--- config.mk ---
export PLATFORM = asap7
export DESIGN_NAME = pix_write_arb_flat
export DESIGN_NICKNAME = d
export VERILOG_FILES = /design/src/rtl/pix_write_arb_if.sv /design/src/rtl/pix_write_arb.sv /design/src/flat_wrapper.sv
export SDC_FILE = /design/constraint.sdc
export NUM_CORES = 1
export LEC_CHECK = 0
export ABC_AREA = 1
export BUFFER_PORTS_ARGS = -buffer_cell BUFx4_ASAP7_75t_R
export CORE_AREA = 1.2 1.2 12.2 12.4
export CORNER = TC
export DETAILED_ROUTE_END_ITERATION = 16
export DIE_AREA = 0 0 13.4 13.6
export GPL_TIMING_DRIVEN = 0
export HOLD_SLACK_MARGIN = 10.0
export SYNTH_ARGS = -nofsm -noshare
export SYNTH_HDL_FRONTEND = slang
export SYNTH_SLANG_ARGS = --single-unit
--- constraint.sdc ---
# times in ps, capacitances in fF
create_clock -name CLK -period 841 [get_ports CLK]
set_clock_uncertainty 20 [all_clocks]
set_input_delay 252.3 -clock CLK [delete_from_list [all_inputs] [get_ports CLK]]
set_output_delay 252.3 -clock CLK [all_outputs]
set_load 0.5 [all_outputs]
--- src/rtl/pix_write_arb_if.sv ---
// Pixel write bus between three burst requesters and the framebuffer arbiter.
// The arbiter uses the slave modport; the requester side uses master.
interface pix_write_arb_if;
    logic       R0_VALID, R1_VALID, R2_VALID;
    logic [7:0] R0_X, R1_X, R2_X;
    logic [7:0] R0_Y, R1_Y, R2_Y;
    logic [8:0] R0_RGB, R1_RGB, R2_RGB;
    logic       R0_LAST, R1_LAST, R2_LAST;
    logic       R0_READY, R1_READY, R2_READY;
    logic [7:0] X, Y;
    logic [2:0] R, G, B;
    logic       WE;
    logic [1:0] OWNER;
    logic       BUSY;

    modport slave (
        input  R0_VALID, R1_VALID, R2_VALID,
        input  R0_X, R1_X, R2_X, R0_Y, R1_Y, R2_Y,
        input  R0_RGB, R1_RGB, R2_RGB,
        input  R0_LAST, R1_LAST, R2_LAST,
        output R0_READY, R1_READY, R2_READY,
        output X, Y, R, G, B, WE, OWNER, BUSY
    );

    modport master (
        output R0_VALID, R1_VALID, R2_VALID,
        output R0_X, R1_X, R2_X, R0_Y, R1_Y, R2_Y,
        output R0_RGB, R1_RGB, R2_RGB,
        output R0_LAST, R1_LAST, R2_LAST,
        input  R0_READY, R1_READY, R2_READY,
        input  X, Y, R, G, B, WE, OWNER, BUSY
    );
endinterface

--- src/rtl/pix_write_arb.sv ---
// Round-robin arbiter granting one of three pixel requesters whole bursts onto a
// single framebuffer write port, with MAXBURST and owner-idle forced release.
module pix_write_arb #(
    parameter int MAXBURST = 256,
    parameter int IDLE_TO  = 16
) (
    input logic             CLK,
    input logic             NRST,
    pix_write_arb_if.slave  bus
);
    typedef enum logic {ARB, GRANT} state_t;

    state_t     state_q;
    logic [1:0] owner_q, last_q;
    logic [8:0] beat_q, beat_d;
    logic [7:0] idle_q, idle_d;
    logic [7:0] x_q, y_q;
    logic [8:0] rgb_q;
    logic       we_q;

    // Slot 3 is a tied-off dummy so OWNER=3 never indexes out of range.
    logic [3:0]      vld, lst;
    logic [3:0][7:0] px, py;
    logic [3:0][8:0] prgb;

    assign vld  = {1'b0, bus.R2_VALID, bus.R1_VALID, bus.R0_VALID};
    assign lst  = {1'b0, bus.R2_LAST, bus.R1_LAST, bus.R0_LAST};
    assign px   = {8'd0, bus.R2_X, bus.R1_X, bus.R0_X};
    assign py   = {8'd0, bus.R2_Y, bus.R1_Y, bus.R0_Y};
    assign prgb = {9'd0, bus.R2_RGB, bus.R1_RGB, bus.R0_RGB};

    logic       has_sel;
    logic [1:0] sel;

    always_comb begin
        int start;
        has_sel = 1'b0;
        sel     = 2'd0;
        start   = (last_q == 2'd2) ? 0 : int'(last_q) + 1;
        for (int k = 0; k < 3; k++) begin
            int idx;
            idx = start + k;
            if (idx > 2) idx = idx - 3;
            if (!has_sel && vld[idx]) begin
                has_sel = 1'b1;
                sel     = 2'(idx);
            end
        end
    end

    logic [3:0] rdy;
    logic       acc;

    assign rdy    = (state_q == GRANT) ? (4'b0001 << owner_q) : 4'b0000;
    assign acc    = rdy[owner_q] & vld[owner_q];
    assign beat_d = beat_q + 9'd1;
    assign idle_d = idle_q + 8'd1;

    always_ff @(posedge CLK) begin
        if (!NRST) begin
            state_q <= ARB;
            owner_q <= 2'd3;
            last_q  <= 2'd2;
            beat_q  <= '0;
            idle_q  <= '0;
            x_q     <= '0;
            y_q     <= '0;
            rgb_q   <= '0;
            we_q    <= 1'b0;
        end else begin
            we_q <= 1'b0;
            case (state_q)
                ARB: begin
                    if (has_sel) begin
                        state_q <= GRANT;
                        owner_q <= sel;
                        beat_q  <= '0;
                        idle_q  <= '0;
                    end
                end
                GRANT: begin
                    if (acc) begin
                        we_q   <= 1'b1;
                        x_q    <= px[owner_q];
                        y_q    <= py[owner_q];
                        rgb_q  <= prgb[owner_q];
                        beat_q <= beat_d;
                        idle_q <= '0;
                        if (lst[owner_q] || beat_d == 9'(MAXBURST)) begin
                            state_q <= ARB;
                            last_q  <= owner_q;
                            owner_q <= 2'd3;
                        end
                    end else begin
                        // Owner stalled: give the port away rather than starve others.
                        idle_q <= idle_d;
                        if (idle_d == 8'(IDLE_TO)) begin
                            state_q <= ARB;
                            last_q  <= owner_q;
                            owner_q <= 2'd3;
                        end
                    end
                end
                default: state_q <= ARB;
            endcase
        end
    end

    assign bus.R0_READY = rdy[0];
    assign bus.R1_READY = rdy[1];
    assign bus.R2_READY = rdy[2];
    assign bus.X        = x_q;
    assign bus.Y        = y_q;
    assign bus.R        = rgb_q[8:6];
    assign bus.G        = rgb_q[5:3];
    assign bus.B        = rgb_q[2:0];
    assign bus.WE       = we_q;
    assign bus.OWNER    = owner_q;
    assign bus.BUSY     = (state_q == GRANT);
endmodule
--- src/flat_wrapper.sv ---
// flat-port wrapper written by rule: the top's interface ports become plain ports
module pix_write_arb_flat 
#(
    parameter int MAXBURST = 256,
    parameter int IDLE_TO  = 16
)
  (CLK, NRST, bus_R0_VALID, bus_R1_VALID, bus_R2_VALID, bus_R0_X, bus_R1_X, bus_R2_X, bus_R0_Y, bus_R1_Y, bus_R2_Y, bus_R0_RGB, bus_R1_RGB, bus_R2_RGB, bus_R0_LAST, bus_R1_LAST, bus_R2_LAST, bus_R0_READY, bus_R1_READY, bus_R2_READY, bus_X, bus_Y, bus_R, bus_G, bus_B, bus_WE, bus_OWNER, bus_BUSY);
  pix_write_arb_if bus_i ();
  input logic CLK;
  input logic NRST;
  input wire logic [$bits(bus_i.R0_VALID)-1:0] bus_R0_VALID;
  input wire logic [$bits(bus_i.R1_VALID)-1:0] bus_R1_VALID;
  input wire logic [$bits(bus_i.R2_VALID)-1:0] bus_R2_VALID;
  input wire logic [$bits(bus_i.R0_X)-1:0] bus_R0_X;
  input wire logic [$bits(bus_i.R1_X)-1:0] bus_R1_X;
  input wire logic [$bits(bus_i.R2_X)-1:0] bus_R2_X;
  input wire logic [$bits(bus_i.R0_Y)-1:0] bus_R0_Y;
  input wire logic [$bits(bus_i.R1_Y)-1:0] bus_R1_Y;
  input wire logic [$bits(bus_i.R2_Y)-1:0] bus_R2_Y;
  input wire logic [$bits(bus_i.R0_RGB)-1:0] bus_R0_RGB;
  input wire logic [$bits(bus_i.R1_RGB)-1:0] bus_R1_RGB;
  input wire logic [$bits(bus_i.R2_RGB)-1:0] bus_R2_RGB;
  input wire logic [$bits(bus_i.R0_LAST)-1:0] bus_R0_LAST;
  input wire logic [$bits(bus_i.R1_LAST)-1:0] bus_R1_LAST;
  input wire logic [$bits(bus_i.R2_LAST)-1:0] bus_R2_LAST;
  output wire logic [$bits(bus_i.R0_READY)-1:0] bus_R0_READY;
  output wire logic [$bits(bus_i.R1_READY)-1:0] bus_R1_READY;
  output wire logic [$bits(bus_i.R2_READY)-1:0] bus_R2_READY;
  output wire logic [$bits(bus_i.X)-1:0] bus_X;
  output wire logic [$bits(bus_i.Y)-1:0] bus_Y;
  output wire logic [$bits(bus_i.R)-1:0] bus_R;
  output wire logic [$bits(bus_i.G)-1:0] bus_G;
  output wire logic [$bits(bus_i.B)-1:0] bus_B;
  output wire logic [$bits(bus_i.WE)-1:0] bus_WE;
  output wire logic [$bits(bus_i.OWNER)-1:0] bus_OWNER;
  output wire logic [$bits(bus_i.BUSY)-1:0] bus_BUSY;
  assign bus_i.R0_VALID = bus_R0_VALID;
  assign bus_i.R1_VALID = bus_R1_VALID;
  assign bus_i.R2_VALID = bus_R2_VALID;
  assign bus_i.R0_X = bus_R0_X;
  assign bus_i.R1_X = bus_R1_X;
  assign bus_i.R2_X = bus_R2_X;
  assign bus_i.R0_Y = bus_R0_Y;
  assign bus_i.R1_Y = bus_R1_Y;
  assign bus_i.R2_Y = bus_R2_Y;
  assign bus_i.R0_RGB = bus_R0_RGB;
  assign bus_i.R1_RGB = bus_R1_RGB;
  assign bus_i.R2_RGB = bus_R2_RGB;
  assign bus_i.R0_LAST = bus_R0_LAST;
  assign bus_i.R1_LAST = bus_R1_LAST;
  assign bus_i.R2_LAST = bus_R2_LAST;
  assign bus_R0_READY = bus_i.R0_READY;
  assign bus_R1_READY = bus_i.R1_READY;
  assign bus_R2_READY = bus_i.R2_READY;
  assign bus_X = bus_i.X;
  assign bus_Y = bus_i.Y;
  assign bus_R = bus_i.R;
  assign bus_G = bus_i.G;
  assign bus_B = bus_i.B;
  assign bus_WE = bus_i.WE;
  assign bus_OWNER = bus_i.OWNER;
  assign bus_BUSY = bus_i.BUSY;
  pix_write_arb #(.MAXBURST(MAXBURST), .IDLE_TO(IDLE_TO)) u_core (.CLK(CLK), .NRST(NRST), .bus(bus_i));
endmodule
==> results of run 1 <==
[per-layer routing]
| metal | part of all wire, % | GRT usage, % |
|---|---|---|
| M2 | 42 | 19.5 |
| M3 | 46 | 15.8 |
| M4 | 7.1 | 1.96 |
| M7 | 0 | 0 |
| M5 | 5.5 | 3.23 |
| M6 | 0 | 0 |
[through the flow]
stage	cell area, um^2	setup WS, ps	utilization, %	power [mW]	cells
finish	62.1	294	52.7	0.258	590
global route	62.1	280	52.7	0.268	590
CTS	62.1	291	52.7	0.261	590
detailed placement	61.0	299	51.7	0.213	582
global placement	61.0	297	51.7	0.214	582
floorplan	47.1	341	-	0.178	389
[power breakdown]
group / internal [mW] / leakage (nW) / switching, mW
Clock: 0.0259 / 1.52 / 0.0225
Combinational: 0.0596 / 46.4 / 0.0653
Sequential: 0.0816 / 10.6 / 0.00304
Total: 0.167 / 58.5 / 0.0909
[final timing paths]
check                         to  cells past startpoint
max                 bus_R0_READY                      5
min reg2reg      u_core.bus.Y[0]                      2
max reg2reg  u_core.bus.OWNER[1]                      9
min              u_core.bus.Y[0]                      2
[state kept, by name, summed over array words and instances, names as in the netlist]
register	flops
u_core.beat_q	9
u_core.bus.BUSY	1
u_core.bus.OWNER	2
u_core.bus.WE	1
u_core.bus.X	8
u_core.bus.Y	8
u_core.idle_q	8
u_core.last_q	2
u_core.rgb_q	9
[cells in the mapped netlist]
| cell | n |
|---|---|
| NOR2x1 | 15 |
| AO21x1 | 15 |
| NAND2x1 | 25 |
| INVx1 | 52 |
| OAI21x1 | 11 |
| XOR2x2 | 1 |
| BUFx4 | 1 |
| AND3x4 | 1 |
| INVx4 | 1 |
| BUFx3 | 3 |
| INVx2 | 2 |
| OR4x1 | 7 |
| NAND2x2 | 3 |
| BUFx6f | 4 |
| DFFHQNx1 | 48 |
| NAND3x1 | 17 |
| AOI21x1 | 22 |
| OR5x1 | 2 |
| XOR2x1 | 1 |
| OA21x2 | 53 |
| AND3x1 | 37 |
| AND2x2 | 6 |
| INVx3 | 1 |
| OR3x1 | 4 |
| NOR3x1 | 5 |
| BUFx2 | 21 |
| INVx6 | 1 |
| NOR2x2 | 4 |
| OR2x2 | 1 |
| AO221x1 | 25 |
[layout make-up]
type	instances	area [um^2]	share of cell area (%)
repair buffers	113	11.5	18.6
inverters	57	2.67	4.30
well taps	80	2.33	3.76
plain buffers	29	2.48	3.99
flip-flops and latches	48	14.0	22.5
clock buffers	8	1.14	1.83
multi-input cells	255	27.9	45.0
[worst max-delay path, delay by kind of cell (launching register included)]
| kind | cells | cell delay, ps |
|---|---|---|
| buffers and inverters | 4 | 124 |
| DFF | 1 | 57 |
| and+or+nand+nor | 1 | 33 |
[cells by family after synthesis]
group,after synthesis
flops,48
xor+xnor,2
buf+inv,86
compound gates,126
simple gates,127
==> metrics, run 1 <==
M2 WL 517 um; Synthesis Warnings 1; max-slew violations 0; DR iter-0 viols 107; gp weighted congestion 0.545; Std-Cell Core Area 118 um^2; share of post-route cells with drive strength above 1 43.9%; TNS Setup 0 ps; R2R Setup Slk 501 ps; worst skew pair latency 59 ps; DIE AREA 182 um^2; crit-path max FO 10; total clock sinks 48; pin count of the biggest net entering global routing 15; post-CTS setup buffers 0; commonest non-fill, non-tap cell in the layout BUFx4; Yosys top cell by area DFFHQNx1; # IOs 115; min-delay worst type register to register; syn nets 472; TritonCTS clock tree done; required time worst endpoint 569 ps; adder-cell share of the synthesized area 0%; Hold Path Origin u_core.bus.Y[0]; Die H 13.6 um; hold buffers post-CTS 0; Slew Limit Headroom 71.4%; routed wire length 1240 um; maxcap violations 0; Syn Inst Count 389; largest family of logic cells by synthesized area compound AO/OA/AOI/OAI gates; PwrDens 4160 mW/mm^2; xor and xnor fraction of the mapped netlist area 0.712%; cell repeated most along the worst path BUFx2; commonest non-fill, non-tap cells in the layout BUFx4, OA21x2, INVx1; Seq cells post-synth 48; clk buf depth 2; Fill cells 648; global route overflow 0; Antenna Nets Post-Route 0; Final Critical Period 547 ps; Root Buffer BUFx4; Worst EP arrival 275 ps; Area Overhead vs Synth 31.9%; complex-gate fraction of the synthesized area 30.2%; leakage power 58.5 nW; TritonRoute pass-1 iters 4; dpl hpwl 985 um; Tot GR Track Use 8.31%; fin crit share 65.1%; f_max 1.83 GHz; Initial Util 40.0%; kind of critical path register to output pin; Vias per Instance 6.84; Yosys top cell area share 29.7%; vias in the first global route 3728; Setup-failing EPs final 0; post-CTS sizing 0; WL M4 88 um; via count 4036; WHS 46.6 ps; Buffers on Ports 113; WL/cell 2.10 um; crit-path max cell delay 57 ps; Nets 592; Slew @ Worst Pin 91.5 ps; synthesized area 47.1 um^2; M3 wire length 566 um; Critical Path Sink Type output pin; CTS clk-pin slew, worst paths 28 ps; critical path, cell by cell BUFx6f, BUFx2, BUFx2, AND3x1, BUFx4; reg-to-reg critical path startpoint u_core.beat_q[0]; n_diodes 0; H-Tree Depth 2; Peak VDD IR 1.75 mV; Synth area leaders DFFHQNx1, OA21x2, AO221x1; mean post-synth cell area 0.121 um^2; DRC Markers 0; CP startpoint u_core.bus.OWNER[1]; simple-gate share of the synthesized area 28.5%; slowest CP cell DFFHQNx1; sequential area share after synthesis 29.7%; row cnt 40; TritonCTS Buffers 5; status completed; Cell variety after synth 30; final hold vios 0; Setup crit start kind register; first-pass GRT wire length 1940 um; die width 13.4 um; RSZ-0062 raised after global routing false
Note: power is estimated with default switching activity, not from simulation.
==> inputs of run 2 (changes only) <==
--- a/config.mk
+++ b/config.mk
@@ -5,14 +5,15 @@
 export SDC_FILE = /design/constraint.sdc
 export NUM_CORES = 1
 export LEC_CHECK = 0
-export ABC_AREA = 1
+export ABC_AREA = 0
 export BUFFER_PORTS_ARGS = -buffer_cell BUFx4_ASAP7_75t_R
-export CORE_AREA = 1.2 1.2 12.2 12.4
+export CORE_AREA = 1.2 1.2 11.3 11.5
 export CORNER = TC
 export DETAILED_ROUTE_END_ITERATION = 16
-export DIE_AREA = 0 0 13.4 13.6
+export DIE_AREA = 0 0 12.5 12.7
 export GPL_TIMING_DRIVEN = 0
 export HOLD_SLACK_MARGIN = 10.0
+export PLACE_DENSITY = 0.66
 export SYNTH_ARGS = -nofsm -noshare
 export SYNTH_HDL_FRONTEND = slang
 export SYNTH_SLANG_ARGS = --single-unit
==> constraint.sdc (replaced) <==
# times in ps, capacitances in fF
create_clock -name CLK -period 505 [get_ports CLK]
set_clock_uncertainty 20 [all_clocks]
set_input_delay 151.5 -clock CLK [delete_from_list [all_inputs] [get_ports CLK]]
set_output_delay 151.5 -clock CLK [all_outputs]
set_load 0.5 [all_outputs]
==> run 2 against run 1 <==
Against the previous run:
- register-to-register slack got worse by 330 ps
- sequential power is 49% higher
- worst setup slack worse by 240 ps
- critical endpoint is now bus_R1_READY
==> metrics, run 2 <==
row cnt 37 (-7.5%); Synth area leaders DFFHQNx1, AO221x1, OA211x2; TritonCTS clock tree done; clk buf depth 2 (unchanged); Die H 12.7 um (-6.6%); Peak VDD IR 2.48 mV (+42%); Antenna Nets Post-Route 0 (unchanged); sequential area share after synthesis 35.6% (+5.9 points); maxcap violations 0 (unchanged); vias in the first global route 3233 (-13%); routed wire length 1040 um (-16%); Fill cells 565 (-13%); post-CTS setup buffers 0 (unchanged); biggest regs u_core.beat_q x9, u_core.rgb_q x9; n_diodes 0 (unchanged); post-CTS sizing 0 (unchanged); Initial Util 39.2% (-0.82 points); Cell variety after synth 32 (+6.7%); TNS Setup 0 ps (unchanged); hold buffers post-CTS 0 (unchanged); Tot GR Track Use 7.75% (-0.56 points); Top FF cell, synth DFFHQNx1; Setup crit start kind register; DRC Markers 0 (unchanged); DIE AREA 159 um^2 (-13%); die width 12.5 um (-6.7%); Critical Path Sink Type output pin; Worst EP arrival 282 ps (+7 ps); Nets 520 (-12%); ys async rst share 0% (unchanged); placed cell areas 53.1 um^2 (-13%); Vias per Instance 6.74 (-1.5%); crit-path max cell delay 72 ps (+15 ps); crit-path max FO 10 (unchanged); Seq cells post-synth 48 (unchanged); TritonCTS Buffers 5 (unchanged); via count 3443 (-15%); Multi-input gate area 21.8 um^2 (-22%); gp weighted congestion 0.547 (+0.37%); fin crit share 89.8%; Seq. cell area 14.0 um^2 (unchanged); leakage power 53.3 nW (-8.9%); slowest CP cell DFFHQNx1; Slew @ Worst Pin 107 ps (+15.2 ps); global route overflow 0 (unchanged); # IOs 115 (unchanged); required time worst endpoint 334 ps (-235 ps); WL/cell 2.03 um (-3.4%); kind of critical path register to output pin; TritonRoute pass-1 iters 4 (unchanged); H-Tree Depth 2 (unchanged); PwrDens 5360 mW/mm^2 (+29%); mean post-synth cell area 0.124 um^2 (+2.7%); CTS clk-pin slew, worst paths 43 ps (+15 ps); pin count of the biggest net entering global routing 15 (unchanged); share of post-route cells with drive strength above 1 53.8% (+9.9 points); Slew Limit Headroom 66.7% (-4.7 points); Final Critical Period 454 ps; critical path, cell by cell INVx1, BUFx2, BUFx2, AND3x1, BUFx4; commonest non-fill, non-tap cells in the layout BUFx4, DFFHQNx1, INVx1; commonest non-fill, non-tap cell in the layout BUFx4; Syn Inst Count 316 (-19%); Setup-failing EPs final 0 (unchanged); max-slew violations 0 (unchanged); CP top delay family buffers and inverters; Std-Cell Core Area 100 um^2 (-15%); total clock sinks 48 (unchanged); Buf+Inv Stages, Crit Path 4 (unchanged); RSZ-0062 raised after global routing false; Area Overhead vs Synth 37.7%; syn nets 399 (-15%); count leader, synth DFFHQNx1; final hold vios 0 (unchanged); Synthesis Warnings 1 (unchanged); Final WS setup 51.3 ps (-243 ps); Yosys top cell by area DFFHQNx1; post-route cell area 54.1 um^2 (-13%); pre-CTS WS 66.6 ps (-232 ps); Buffers on Ports 114 (+0.88%); first-pass GRT wire length 1580 um (-18%); status completed; Yosys top cell area share 35.6% (+5.9 points); f_max 2.20 GHz; synthesized area 39.3 um^2 (-17%); worst skew pair latency 57 ps (-2 ps); dpl hpwl 813 um (-17%); min-delay worst type register to register; Root Buffer BUFx2; cell repeated most along the worst path BUFx2; Commonest cells post-synth DFFHQNx1, INVx1, AO21x1; DR iter-0 viols 151 (+41%)
-- run 2: changes by cell type after synthesis, sizes merged, moves of 11 or more --
cell	delta
NAND2	-23
AND2	+29
NAND3	-17
AO21	+21
AND3	-28
AOI21	-20
NOR2	-11
OA211	+33
INV	-16
OA21	-48
-- run 2: stage by stage --
| stage | std cells | total power [mW] | hold WS, ps | util (%) |
|---|---|---|---|---|
| final | 511 | 0.290 | 43.5 | 53.9 |
| after global routing | 511 | 0.299 | 46.8 | 53.9 |
| after CTS | 511 | 0.292 | 43.5 | 53.9 |
| after detailed placement | 504 | 0.222 | 44.8 | 52.9 |
| after global placement | 504 | 0.222 | 45.2 | 52.9 |
| after floorplan | 316 | 0.185 | 43.3 | - |
-- run 2: tightest hold or removal path, delay by kind of cell (launching register included) --
| family | cells | cell delay, ps |
|---|---|---|
| flops | 1 | 60 |
| simple gates | 2 | 25 |
-- run 2: per-layer routing --
layer	routed length, um	global-route usage, %	vias to the layer above
M6	0	0	0
M3	444	13.9	228
M2	401	18.5	1757
M4	116	2.48	76
M5	75	3.25	0
M7	0	0	-
M1	-	-	1382
-- run 2: final cells by class --
class / instances / area share [%]
multi-input combinational: 204 / 40.3
inverter: 41 / 3.40
timing repair buffer: 114 / 21.5
tap: 74 / 3.99
sequential: 48 / 25.9
buffer: 23 / 3.10
clock buffer: 7 / 1.86
-- run 2: worst paths after layout --
kind / start / end / slack (ps) / cells after the start
setup / recovery: u_core.bus.OWNER[0] / bus_R1_READY / 51 / 5
hold / removal: u_core.beat_q[4] / u_core.beat_q[4] / 44 / 2
setup reg to reg: u_core.bus.OWNER[1] / u_core.beat_q[7] / 167 / 6
hold reg to reg: u_core.beat_q[4] / u_core.beat_q[4] / 44 / 2
-- run 2: cell families (layout without fill, tap and decap cells) --
family	count (synthesis)	count (layout)	synth area share (%)
AO/OA/AOI/OAI	116	116	34.1
XOR/XNOR	3	3	1.22
buffers and inverters	64	185	8.94
flip-flops	48	48	35.6
AND/OR/NAND/NOR	85	85	20.1
-- run 2: where the power goes --
group | leakage (nW) | switching (mW) | total (mW) | internal, mW
Combinational | 41.3 | 0.0375 | 0.0904 | 0.0529
Sequential | 10.6 | 0.00345 | 0.126 | 0.122
Clock | 1.36 | 0.0357 | 0.0737 | 0.0380
Total | 53.3 | 0.0767 | 0.290 | 0.213
==> inputs of run 3 (changes only) <==
--- a/config.mk
+++ b/config.mk
@@ -6,7 +6,7 @@
 export NUM_CORES = 1
 export LEC_CHECK = 0
 export ABC_AREA = 0
-export BUFFER_PORTS_ARGS = -buffer_cell BUFx4_ASAP7_75t_R
+export BUFFER_PORTS_ARGS = -buffer_cell BUFx3_ASAP7_75t_R
 export CORE_AREA = 1.2 1.2 11.3 11.5
 export CORNER = TC
 export DETAILED_ROUTE_END_ITERATION = 16
==> run 3 against run 2 <==
Against the previous run:
- global-route usage hardly changed
- critical path type unchanged
- routed wire length is 0.77% higher
- fmax is 0.34% higher
==> metrics, run 3 (same netlist as run 2, synthesis figures left out) <==
status completed; clk buf depth 2 (unchanged); maxcap violations 0 (unchanged); total clock sinks 48 (unchanged); # IOs 115 (unchanged); DIE AREA 159 um^2 (unchanged); Slew Limit Headroom 64.8% (-1.8 points); RSZ-0062 raised after global routing false; Worst EP arrival 281 ps (-2 ps); TritonCTS clock tree done; commonest non-fill, non-tap cells in the layout BUFx3, DFFHQNx1, INVx1; DRC Markers 0 (unchanged); final hold vios 0 (unchanged); TNS Setup 0 ps (unchanged); share of post-route cells with drive strength above 1 53.9% (+0.11 points); f_max 2.21 GHz (+0.34%); Area Overhead vs Synth 33.4%; via count 3538 (+2.8%); dpl hpwl 822 um (+1.1%); n_diodes 0 (unchanged); placed cell areas 51.4 um^2 (-3.1%); Root Buffer BUFx2; Nets 520 (unchanged); H-Tree Depth 2 (unchanged); routed wire length 1050 um (+0.77%); DR iter-0 viols 108 (-28%); M2 WL 404 um (+0.75%); PwrDens 5440 mW/mm^2 (+1.3%); die width 12.5 um (unchanged); Slew @ Worst Pin 113 ps (+5.89 ps); first-pass GRT wire length 1580 um (-0.32%); Antenna Nets Post-Route 0 (unchanged); row cnt 37 (unchanged); TritonRoute pass-1 iters 4 (unchanged); post-route cell area 52.4 um^2 (-3.1%); post-CTS sizing 0 (unchanged); sw frac 28.6% (+2.2 points); crit-path max FO 10 (unchanged); hold buffers post-CTS 0 (unchanged); WHS 44.8 ps (+1.29 ps); TritonCTS Buffers 5 (unchanged); Tot GR Track Use 7.74% (about the same); leakage power 51.0 nW (-4.4%); Setup-failing EPs final 0 (unchanged); Die H 12.7 um (unchanged); Gate power share 30.5% (-0.7 points); WL/cell 2.04 um (+0.57%); Final Critical Period 452 ps (-1.52 ps); M3 wire length 450 um (+1.4%); required time worst endpoint 334 ps (about the same); commonest non-fill, non-tap cell in the layout BUFx3; vias in the first global route 3273 (+1.2%); clock network fraction of design power 25.4% (about the same); sequential share of power 44.2% (+0.8 points); Int Pwr 0.203 mW (-4.7%); kind of critical path register to output pin; DR top layer M5; Critical Path Sink Type output pin; Vias per Instance 6.91 (+2.6%); Peak VDD IR 1.54 mV (-38%); Buffers on Ports 114 (unchanged); Setup crit start kind register; worst skew pair latency 60 ps (+3 ps); global route overflow 0 (unchanged); Fill cells 560 (-0.88%); post-CTS setup buffers 0 (unchanged); Std-Cell Core Area 100 um^2 (unchanged); pin count of the biggest net entering global routing 17 (+2); WL M4 111 um (-4.3%); fin crit share 89.5% (-0.30 points); gp weighted congestion 0.555 (+1.4%); CTS clk-pin slew, worst paths 50 ps (+7 ps); max-slew violations 0 (unchanged); sw power 0.0816 mW (+6.4%); biggest regs u_core.beat_q x9, u_core.rgb_q x9; min-delay worst type register to register; Initial Util 39.2% (unchanged)
==> run 3: cell count changes in the layout (fill, tap and decap cells not counted), sizes merged <==
cell and delta:
INV +2, BUF -1
==> run 3: critical path, cell delays in order (launching register included) <==
cell      delay (ps)
DFFHQNx1          74
INVx1             23
BUFx2             37
BUFx2             42
AND3x1            29
BUFx3             17
==> run 3: worst paths after layout <==
kind / from / to / slack (ps) / cells past startpoint
setup / recovery: u_core.bus.OWNER[0] / bus_R1_READY / 53 / 5
hold / removal: u_core.beat_q[4] / u_core.beat_q[4] / 45 / 2
setup reg to reg: u_core.bus.OWNER[1] / u_core.beat_q[7] / 163 / 6
hold reg to reg: u_core.beat_q[4] / u_core.beat_q[4] / 45 / 2
==> run 3: stage by stage <==
step | utilization (%) | setup WS, ps | power, mW | instances
floorplan | - | 113 | 0.185 | 316
global placement | 51.2 | 74.0 | 0.218 | 504
detailed placement | 51.2 | 70.3 | 0.218 | 504
CTS | 52.2 | 49.5 | 0.286 | 512
global route | 52.2 | 38.1 | 0.294 | 512
finish | 52.2 | 52.8 | 0.285 | 512
==> run 3: power by group through the flow <==
stage / logic [mW] / clock network, mW / registers (mW)
CTS: 0.0872 / 0.0733 / 0.126
global route: 0.0912 / 0.0764 / 0.126
detailed placement: 0.0870 / 0 / 0.131
global placement: 0.0866 / 0 / 0.131
finish: 0.0868 / 0.0722 / 0.126
floorplan: 0.0544 / 0 / 0.131
==> run 3: final cells by class <==
cell class	count	area, um^2	area share, %
timing repair buffer	114	9.97	19.0
clock buffer	6	0.802	1.53
sequential	48	14.0	26.7
clock inverter	2	0.190	0.362
buffer	23	1.68	3.20
tap	74	2.16	4.12
multi-input combinational	204	21.8	41.6
inverter	41	1.84	3.50
==> run 3: metal layers <==
| layer | up-vias | GRT usage [%] |
|---|---|---|
| M6 | 0 | 0 |
| M2 | 1832 | 17.8 |
| M3 | 249 | 14.1 |
| M7 | - | 0 |
| M1 | 1383 | - |
| M5 | 0 | 3.55 |
| M4 | 74 | 2.66 |
